File: config.mk
export PLATFORM = ihp-sg13g2
export DESIGN_NAME = c2h_stream_adapter_flat
export DESIGN_NICKNAME = d
export VERILOG_FILES = /design/src/rtl/c2h_stream_adapter_if.sv /design/src/rtl/c2h_stream_adapter.sv /design/src/flat_wrapper.sv
export SDC_FILE = /design/constraint.sdc
export NUM_CORES = 2
export LEC_CHECK = 0
export BUFFER_PORTS_ARGS = -buffer_cell sg13g2_buf_4
export CAP_MARGIN = 25
export CORE_MARGIN = 20
export CORE_UTILIZATION = 45
export DETAILED_ROUTE_END_ITERATION = 12
export HOLD_SLACK_MARGIN = 0.06
export PLACE_DENSITY = 0.7
export SLEW_MARGIN = 40
export SYNTH_ARGS = -nofsm -noshare
export SYNTH_HDL_FRONTEND = slang
export SYNTH_SLANG_ARGS = --single-unit
File: constraint.sdc
create_clock -name axi_aclk -period 2.5 [get_ports axi_aclk]
set_input_delay 0.25 -clock axi_aclk [delete_from_list [all_inputs] [get_ports axi_aclk]]
set_output_delay 0.25 -clock axi_aclk [all_outputs]
set_load 0.02 [all_outputs]
File: src/rtl/c2h_stream_adapter_if.sv
// c2h_stream_adapter_if: generator beat stream, QDMA C2H stream and completion channel bundle
interface c2h_stream_adapter_if #(
    parameter int DATA_W = 512,
    parameter int QID_W  = 11,
    parameter int LEN_W  = 16
);
    logic              rx_valid;
    logic [DATA_W-1:0] rx_data;
    logic              rx_last;
    logic [QID_W-1:0]  rx_qid;
    logic [LEN_W-1:0]  txr_size;
    logic              rx_ready;
    logic              m_axis_c2h_tvalid;
    logic              m_axis_c2h_tready;
    logic [DATA_W-1:0] m_axis_c2h_tdata;
    logic              m_axis_c2h_tlast;
    logic [5:0]        m_axis_c2h_mty;
    logic [LEN_W-1:0]  m_axis_c2h_ctrl_len;
    logic [QID_W-1:0]  m_axis_c2h_ctrl_qid;
    logic              cmpt_tvalid;
    logic              cmpt_tready;
    logic [63:0]       cmpt_tdata;
    modport master (
        output rx_valid, rx_data, rx_last, rx_qid, txr_size, m_axis_c2h_tready, cmpt_tready,
        input  rx_ready, m_axis_c2h_tvalid, m_axis_c2h_tdata, m_axis_c2h_tlast, m_axis_c2h_mty,
               m_axis_c2h_ctrl_len, m_axis_c2h_ctrl_qid, cmpt_tvalid, cmpt_tdata
    );
    modport slave (
        input  rx_valid, rx_data, rx_last, rx_qid, txr_size, m_axis_c2h_tready, cmpt_tready,
        output rx_ready, m_axis_c2h_tvalid, m_axis_c2h_tdata, m_axis_c2h_tlast, m_axis_c2h_mty,
               m_axis_c2h_ctrl_len, m_axis_c2h_ctrl_qid, cmpt_tvalid, cmpt_tdata
    );
endinterface

File: src/rtl/c2h_stream_adapter.sv
// c2h_stream_adapter: skid-buffered C2H beat forwarding with per-packet metadata, length check and completions
module c2h_stream_adapter #(
    parameter int DATA_W     = 512,
    parameter int QID_W      = 11,
    parameter int LEN_W      = 16,
    parameter int CMPT_DEPTH = 8
) (
    input  logic                axi_aclk,
    input  logic                axi_areset,
    c2h_stream_adapter_if.slave bus,
    input  logic                clr_stat,
    output logic [31:0]         pkt_cnt,
    output logic [15:0]         err_cnt,
    output logic                err_sticky
);
    localparam int BEAT_BYTES = DATA_W / 8;
    localparam int SH = $clog2(BEAT_BYTES);
    localparam int AW = $clog2(CMPT_DEPTH);
    localparam logic [AW:0] CMPT_FULL = (AW+1)'(CMPT_DEPTH);

    typedef struct packed {
        logic [DATA_W-1:0] data;
        logic              last;
        logic [5:0]        mty;
        logic [LEN_W-1:0]  len;
        logic [QID_W-1:0]  qid;
    } beat_t;

    beat_t            skid [2];
    logic             skid_wp, skid_rp;
    logic [1:0]       skid_cnt;
    logic             in_pkt, pkt_err;
    logic [LEN_W-1:0] len_q, exp_q, beat_cnt;
    logic [QID_W-1:0] qid_q;
    logic [31:0]      seq;
    logic [AW:0]      cmpt_resv, cmpt_cnt;
    logic [AW-1:0]    cmpt_wp, cmpt_rp;
    logic [63:0]      cmpt_mem [CMPT_DEPTH];

    logic             skid_has_space, acc, out_pop, start, push, pop, err_now;
    logic [LEN_W-1:0] cur_len, cur_exp, cur_cnt, size_exp;
    logic [QID_W-1:0] cur_qid;
    logic [SH-1:0]    tail;
    logic [63:0]      cmpt_entry;
    beat_t            in_beat, head;

    assign skid_has_space = skid_cnt != 2'd2;
    assign bus.rx_ready   = ~axi_areset & skid_has_space & (in_pkt | (cmpt_resv < CMPT_FULL));
    assign acc     = bus.rx_valid & bus.rx_ready;
    assign start   = acc & ~in_pkt;
    assign push    = acc & bus.rx_last;
    assign out_pop = bus.m_axis_c2h_tvalid & bus.m_axis_c2h_tready;
    assign pop     = bus.cmpt_tvalid & bus.cmpt_tready;

    // A zero-length packet still occupies one beat
    assign size_exp = (bus.txr_size >> SH) + LEN_W'((bus.txr_size[SH-1:0] != '0) || (bus.txr_size == '0));
    assign cur_len  = in_pkt ? len_q : bus.txr_size;
    assign cur_qid  = in_pkt ? qid_q : bus.rx_qid;
    assign cur_exp  = in_pkt ? exp_q : size_exp;
    assign cur_cnt  = in_pkt ? (beat_cnt == '1 ? beat_cnt : beat_cnt + LEN_W'(1)) : LEN_W'(1);
    assign err_now  = pkt_err | (bus.rx_last ? cur_cnt != cur_exp : cur_cnt > cur_exp);
    assign tail     = SH'(0) - cur_len[SH-1:0];
    assign in_beat  = '{data: bus.rx_data, last: bus.rx_last, mty: bus.rx_last ? 6'(tail) : 6'd0,
                        len: cur_len, qid: cur_qid};
    assign cmpt_entry = {err_now, {(15-QID_W){1'b0}}, cur_qid, seq, 16'(cur_len)};

    assign bus.m_axis_c2h_tvalid   = skid_cnt != 2'd0;
    assign head                    = bus.m_axis_c2h_tvalid ? skid[skid_rp] : '0;
    assign bus.m_axis_c2h_tdata    = head.data;
    assign bus.m_axis_c2h_tlast    = head.last;
    assign bus.m_axis_c2h_mty      = head.mty;
    assign bus.m_axis_c2h_ctrl_len = head.len;
    assign bus.m_axis_c2h_ctrl_qid = head.qid;
    assign bus.cmpt_tvalid         = cmpt_cnt != '0;
    assign bus.cmpt_tdata          = bus.cmpt_tvalid ? cmpt_mem[cmpt_rp] : '0;

    always_ff @(posedge axi_aclk) begin
        if (acc) skid[skid_wp] <= in_beat;
        if (push) cmpt_mem[cmpt_wp] <= cmpt_entry;
    end

    always_ff @(posedge axi_aclk) begin
        if (axi_areset) begin
            skid_wp    <= 1'b0;
            skid_rp    <= 1'b0;
            skid_cnt   <= 2'd0;
            in_pkt     <= 1'b0;
            pkt_err    <= 1'b0;
            len_q      <= '0;
            exp_q      <= '0;
            beat_cnt   <= '0;
            qid_q      <= '0;
            seq        <= '0;
            cmpt_resv  <= '0;
            cmpt_cnt   <= '0;
            cmpt_wp    <= '0;
            cmpt_rp    <= '0;
            pkt_cnt    <= '0;
            err_cnt    <= '0;
            err_sticky <= 1'b0;
        end else begin
            if (acc) skid_wp <= ~skid_wp;
            if (out_pop) skid_rp <= ~skid_rp;
            skid_cnt <= skid_cnt + 2'(acc) - 2'(out_pop);
            if (acc) begin
                in_pkt   <= ~bus.rx_last;
                pkt_err  <= ~bus.rx_last & err_now;
                len_q    <= cur_len;
                qid_q    <= cur_qid;
                exp_q    <= cur_exp;
                beat_cnt <= cur_cnt;
            end
            cmpt_resv <= cmpt_resv + (AW+1)'(start) - (AW+1)'(pop);
            cmpt_cnt  <= cmpt_cnt + (AW+1)'(push) - (AW+1)'(pop);
            if (push) cmpt_wp <= cmpt_wp + AW'(1);
            if (pop) cmpt_rp <= cmpt_rp + AW'(1);
            if (push) seq <= seq + 32'd1;
            // A clear in the same cycle as a completion drops that packet from the stats
            if (clr_stat) begin
                pkt_cnt    <= '0;
                err_cnt    <= '0;
                err_sticky <= 1'b0;
            end else if (push) begin
                pkt_cnt <= pkt_cnt + 32'd1;
                if (err_now) begin
                    err_cnt    <= err_cnt == 16'hFFFF ? err_cnt : err_cnt + 16'd1;
                    err_sticky <= 1'b1;
                end
            end
        end
    end
endmodule

File: src/flat_wrapper.sv
// flat-port wrapper written by rule: the top's interface ports become plain ports
module c2h_stream_adapter_flat 
#(
    parameter int DATA_W     = 512,
    parameter int QID_W      = 11,
    parameter int LEN_W      = 16,
    parameter int CMPT_DEPTH = 8
)
  (axi_aclk, axi_areset, clr_stat, pkt_cnt, err_cnt, err_sticky, bus_rx_valid, bus_rx_data, bus_rx_last, bus_rx_qid, bus_txr_size, bus_m_axis_c2h_tready, bus_cmpt_tready, bus_rx_ready, bus_m_axis_c2h_tvalid, bus_m_axis_c2h_tdata, bus_m_axis_c2h_tlast, bus_m_axis_c2h_mty, bus_m_axis_c2h_ctrl_len, bus_m_axis_c2h_ctrl_qid, bus_cmpt_tvalid, bus_cmpt_tdata);
  c2h_stream_adapter_if #(.DATA_W(DATA_W), .QID_W(QID_W), .LEN_W(LEN_W)) bus_i ();
  input  logic axi_aclk;
  input  logic axi_areset;
  input  logic clr_stat;
  output logic [31:0] pkt_cnt;
  output logic [15:0] err_cnt;
  output logic err_sticky;
  input wire logic [$bits(bus_i.rx_valid)-1:0] bus_rx_valid;
  input wire logic [$bits(bus_i.rx_data)-1:0] bus_rx_data;
  input wire logic [$bits(bus_i.rx_last)-1:0] bus_rx_last;
  input wire logic [$bits(bus_i.rx_qid)-1:0] bus_rx_qid;
  input wire logic [$bits(bus_i.txr_size)-1:0] bus_txr_size;
  input wire logic [$bits(bus_i.m_axis_c2h_tready)-1:0] bus_m_axis_c2h_tready;
  input wire logic [$bits(bus_i.cmpt_tready)-1:0] bus_cmpt_tready;
  output wire logic [$bits(bus_i.rx_ready)-1:0] bus_rx_ready;
  output wire logic [$bits(bus_i.m_axis_c2h_tvalid)-1:0] bus_m_axis_c2h_tvalid;
  output wire logic [$bits(bus_i.m_axis_c2h_tdata)-1:0] bus_m_axis_c2h_tdata;
  output wire logic [$bits(bus_i.m_axis_c2h_tlast)-1:0] bus_m_axis_c2h_tlast;
  output wire logic [$bits(bus_i.m_axis_c2h_mty)-1:0] bus_m_axis_c2h_mty;
  output wire logic [$bits(bus_i.m_axis_c2h_ctrl_len)-1:0] bus_m_axis_c2h_ctrl_len;
  output wire logic [$bits(bus_i.m_axis_c2h_ctrl_qid)-1:0] bus_m_axis_c2h_ctrl_qid;
  output wire logic [$bits(bus_i.cmpt_tvalid)-1:0] bus_cmpt_tvalid;
  output wire logic [$bits(bus_i.cmpt_tdata)-1:0] bus_cmpt_tdata;
  assign bus_i.rx_valid = bus_rx_valid;
  assign bus_i.rx_data = bus_rx_data;
  assign bus_i.rx_last = bus_rx_last;
  assign bus_i.rx_qid = bus_rx_qid;
  assign bus_i.txr_size = bus_txr_size;
  assign bus_i.m_axis_c2h_tready = bus_m_axis_c2h_tready;
  assign bus_i.cmpt_tready = bus_cmpt_tready;
  assign bus_rx_ready = bus_i.rx_ready;
  assign bus_m_axis_c2h_tvalid = bus_i.m_axis_c2h_tvalid;
  assign bus_m_axis_c2h_tdata = bus_i.m_axis_c2h_tdata;
  assign bus_m_axis_c2h_tlast = bus_i.m_axis_c2h_tlast;
  assign bus_m_axis_c2h_mty = bus_i.m_axis_c2h_mty;
  assign bus_m_axis_c2h_ctrl_len = bus_i.m_axis_c2h_ctrl_len;
  assign bus_m_axis_c2h_ctrl_qid = bus_i.m_axis_c2h_ctrl_qid;
  assign bus_cmpt_tvalid = bus_i.cmpt_tvalid;
  assign bus_cmpt_tdata = bus_i.cmpt_tdata;
  c2h_stream_adapter #(.DATA_W(DATA_W), .QID_W(QID_W), .LEN_W(LEN_W), .CMPT_DEPTH(CMPT_DEPTH)) u_core (.axi_aclk(axi_aclk), .axi_areset(axi_areset), .bus(bus_i), .clr_stat(clr_stat), .pkt_cnt(pkt_cnt), .err_cnt(err_cnt), .err_sticky(err_sticky));
endmodule
==> key figures <==
Timing
  – RSZ-0062 raised after global routing: no
  – Hold_ws: 0.205 ns
  – Fin. max-slew vios: 0
  – Rel. slew slack: 78.6%
  – Final Hold Fails: 0
  – Total negative slack: 0 ns
  – Final period util: 94.9%
  – F_max: 422 MHz
  – Final setup vio count: 0
  – Crit path time final: 2.37 ns
  – Clk_skew: 0.0228 ns
  – Worst slew pin tran: 0.537 ns
  – Max-fanout violation count: 1

Route
  – Drt total wl: 372,000 um
  – Drt first pass iters: 5
  – Vias post-DR: 62,345
  – Final ANT Viol Nets: 0
  – # DRC: 0
  – Vias per cell: 5.63
  – DR iter-0 viols: 3,453
  – WL/cell: 33.6 um

Global routing
  – Largest net degree at the start of global routing: 17
  – Total Routing Usage GR: 12.4%
  – Metal3 GRT Util: 21.0%
  – Metal2 Track Usage GR: 28.5%
  – First-pass GRT wire length: 534,000 um
  – Gr busiest metal: Metal2
  – Initial antenna violation count: 38
  – Vias in the first global route: 65,997
  – Total gr overflow: 0
  – GR Util Metal4: 0.634%

Layout
  – Area Overhead vs Synth: 35.9%
  – Fraction of layout cells with a size suffix above 1: 15.3%
  – Final std cells w/o fill: 11,072
  – Nets: 11,610
  – Filler cells: 15,275

Floorplanning
  – N_taps: 0
  – Die Y: 612 um
  – I/O pin total: 1,208
  – Rows: 150
  – Initial Util: 45.4%
  – DIE WIDTH: 612 um
  – Full die area: 0.374 mm2
  – Core area: 0.324 mm2

Setup path
  – Critical-path top delay cell: nor4_1
  – Critical path endpoint category: register
  – Top cell by count, worst path: buf_1
  – CP cell instances: nand4_1 -> buf_1 -> nor4_1 -> mux2_1 -> a22oi_1 -> a21o_1 -> and3_2 -> and4_1 -> buf_1 -> a21oi_1
  – Critical Path Fanout Max: 8
  – CP startpoint kind: register
  – Worst path max stage delay: 0.32 ns
  – R2R depth: 10
  – Critical Path Start: u_core.beat_cnt[3]
  – R2R setup slack: 0.13 ns
  – WP data required: 2.82 ns
  – WS Path Type: reg -> reg
  – RR Endpoint: u_core.cmpt_mem[2][59]
  – FF-to-FF Start: u_core.beat_cnt[3]
  – Critical Path AT: 2.69 ns

Synth
  – Top-count cell post-synth: dfrbpq_1
  – Ranking of synthesized cells by area: dfrbpq_1, mux2_1, a21oi_1
  – Commonest cells in the netlist: dfrbpq_1, mux2_1, nand2_1
  – Count of state elements after synthesis: 1,736
  – Synthesized area per cell: 20.7 um2
  – Netlist cell types: 45
  – Post-Synthesis Cells: 7,121
  – Ys flop type: dfrbpq_1
  – Post-synth top area share: 57.8%
  – Post-Syn Area: 0.147 mm2
  – YS warnings: 1
  – Register area share after synthesis: 57.8%
  – Area leader, netlist: dfrbpq_1

Power
  – P_leak: 9440 nW
  – Power Total: 80.1 mW
  – Pwr/cell area: 401 mW/mm2
  – Peak VDD IR: 11.0 mV

Placed design
  – Final GP Congestion: 0.640
  – Hpwl dp: 296,000 um
  – IO Port Bufs: 1,203
  – Placed instance count: 10,252

Clock tree
  – Maximum clock path buffer count: 4
  – Clock Root Buffer: buf_16
  – Clock slew at reported path FFs: 0.03 ns
  – H-tree depth: 5
  – CTS Sinks: 1,736
  – CTS Buf Count: 267
  – Clock network latency to the later pin of the worst-skew pair: 0.47 ns
  – CTS tree: built

Flow run
  – Number of max-cap violations: 0

Min path
  – Hold Path Depth: 3
  – Worst Hold End: u_core.cmpt_mem[3][6]
  – Worst min path class: in -> reg
  – HP Start: bus_txr_size[6]

Status
  – Failing checks: max-fanout violations
  – Status: complete, but fails checks
[final cells by class]
type / instances / area (um2) / share of cell area, %
tie: 1740 / 12600 / 6.32
inverter: 37 / 216 / 0.108
antenna: 1 / 5.44 / 0.00272
clock buffer: 274 / 12400 / 6.22
clock inverter: 2 / 10.9 / 0.00545
timing repair buffer: 2616 / 33500 / 16.8
sequential: 1736 / 85000 / 42.5
multi-input combinational: 4666 / 56100 / 28.0
[kinds of logic after synthesis]
group	Yosys count	share of synthesized area, %
simple gates	2062	11.5
flops	1736	57.8
mux	1373	18.6
compound gates	1137	7.08
buf+inv	717	4.08
xor+xnor	94	0.927
other cells	2	0.00987
[worst max-delay path: cells and delay by family (launching register included)]
family	cells	cell delay (ns)
mux	1	0.23
flops	1	0.22
simple gates	4	0.93
compound gates	3	0.40
buf+inv	2	0.45
[power breakdown]
group          switching (mW)  internal (mW)  total, mW
Combinational            4.14           5.12       9.27
Clock                    8.50           15.9       24.4
Sequential               1.88           44.6       46.4
[worst max-delay path by stage]
stage                        endpoint  cells after the start
2_1_floorplan          u_core.seq[28]                     11
3_3_place_gp   u_core.cmpt_mem[5][25]                     10
3_5_place_dp   u_core.cmpt_mem[5][25]                     10
4_1_cts         u_core.cmpt_mem[5][4]                     10
5_1_grt        u_core.cmpt_mem[3][59]                     10
6_report       u_core.cmpt_mem[2][59]                     10
[per-stage QoR]
stage / utilization (%) / cell area [um2] / setup WS (ns)
6_report: 61.7 / 200000 / 0.128
5_1_grt: 61.7 / 200000 / 0.00136
4_1_cts: 61.7 / 200000 / 0.0358
3_5_place_dp: 55.2 / 179000 / 0.0737
3_3_place_gp: 55.2 / 179000 / 0.0899
2_1_floorplan: - / 160000 / 0.505
[metal layers]
layer	wire [um]	vias up
Metal2	187000	29110
Metal4	11700	92
Metal3	172000	1230
Metal5	1090	-
Metal1	-	31913
[sequential cells by signal (all words and copies together), names as in the netlist, 11 cells and up, named ones only]
register,flops
u_core.skid,1092
u_core.beat_cnt,16
u_core.qid_q,11
u_core.err_cnt,16
u_core.cmpt_mem,480
u_core.pkt_cnt,32
u_core.exp_q,16
u_core.seq,32
u_core.len_q,16
[repair_timing]
action	4_1_cts	5_1_grt
endpoints found under the hold margin	1078	0
setup buffers	0	4
gates cloned	0	0
hold buffers	539	0
resized for setup	2	2
pin swaps	0	2
endpoints found under the setup margin	28	91
[layout by cell type (no fill, tap or decap), drive strengths merged, types with 53 or more instances in the layout]
master,instances
mux2,1253
o21ai,305
nand2,924
nand2b,618
dfrbpq,1736
a21oi,804
nand3,53
tiehi,1736
buf,2351
dlygate4sd3,539
mux4,120
nor2,272
Power figures use the tool's default switching activity.
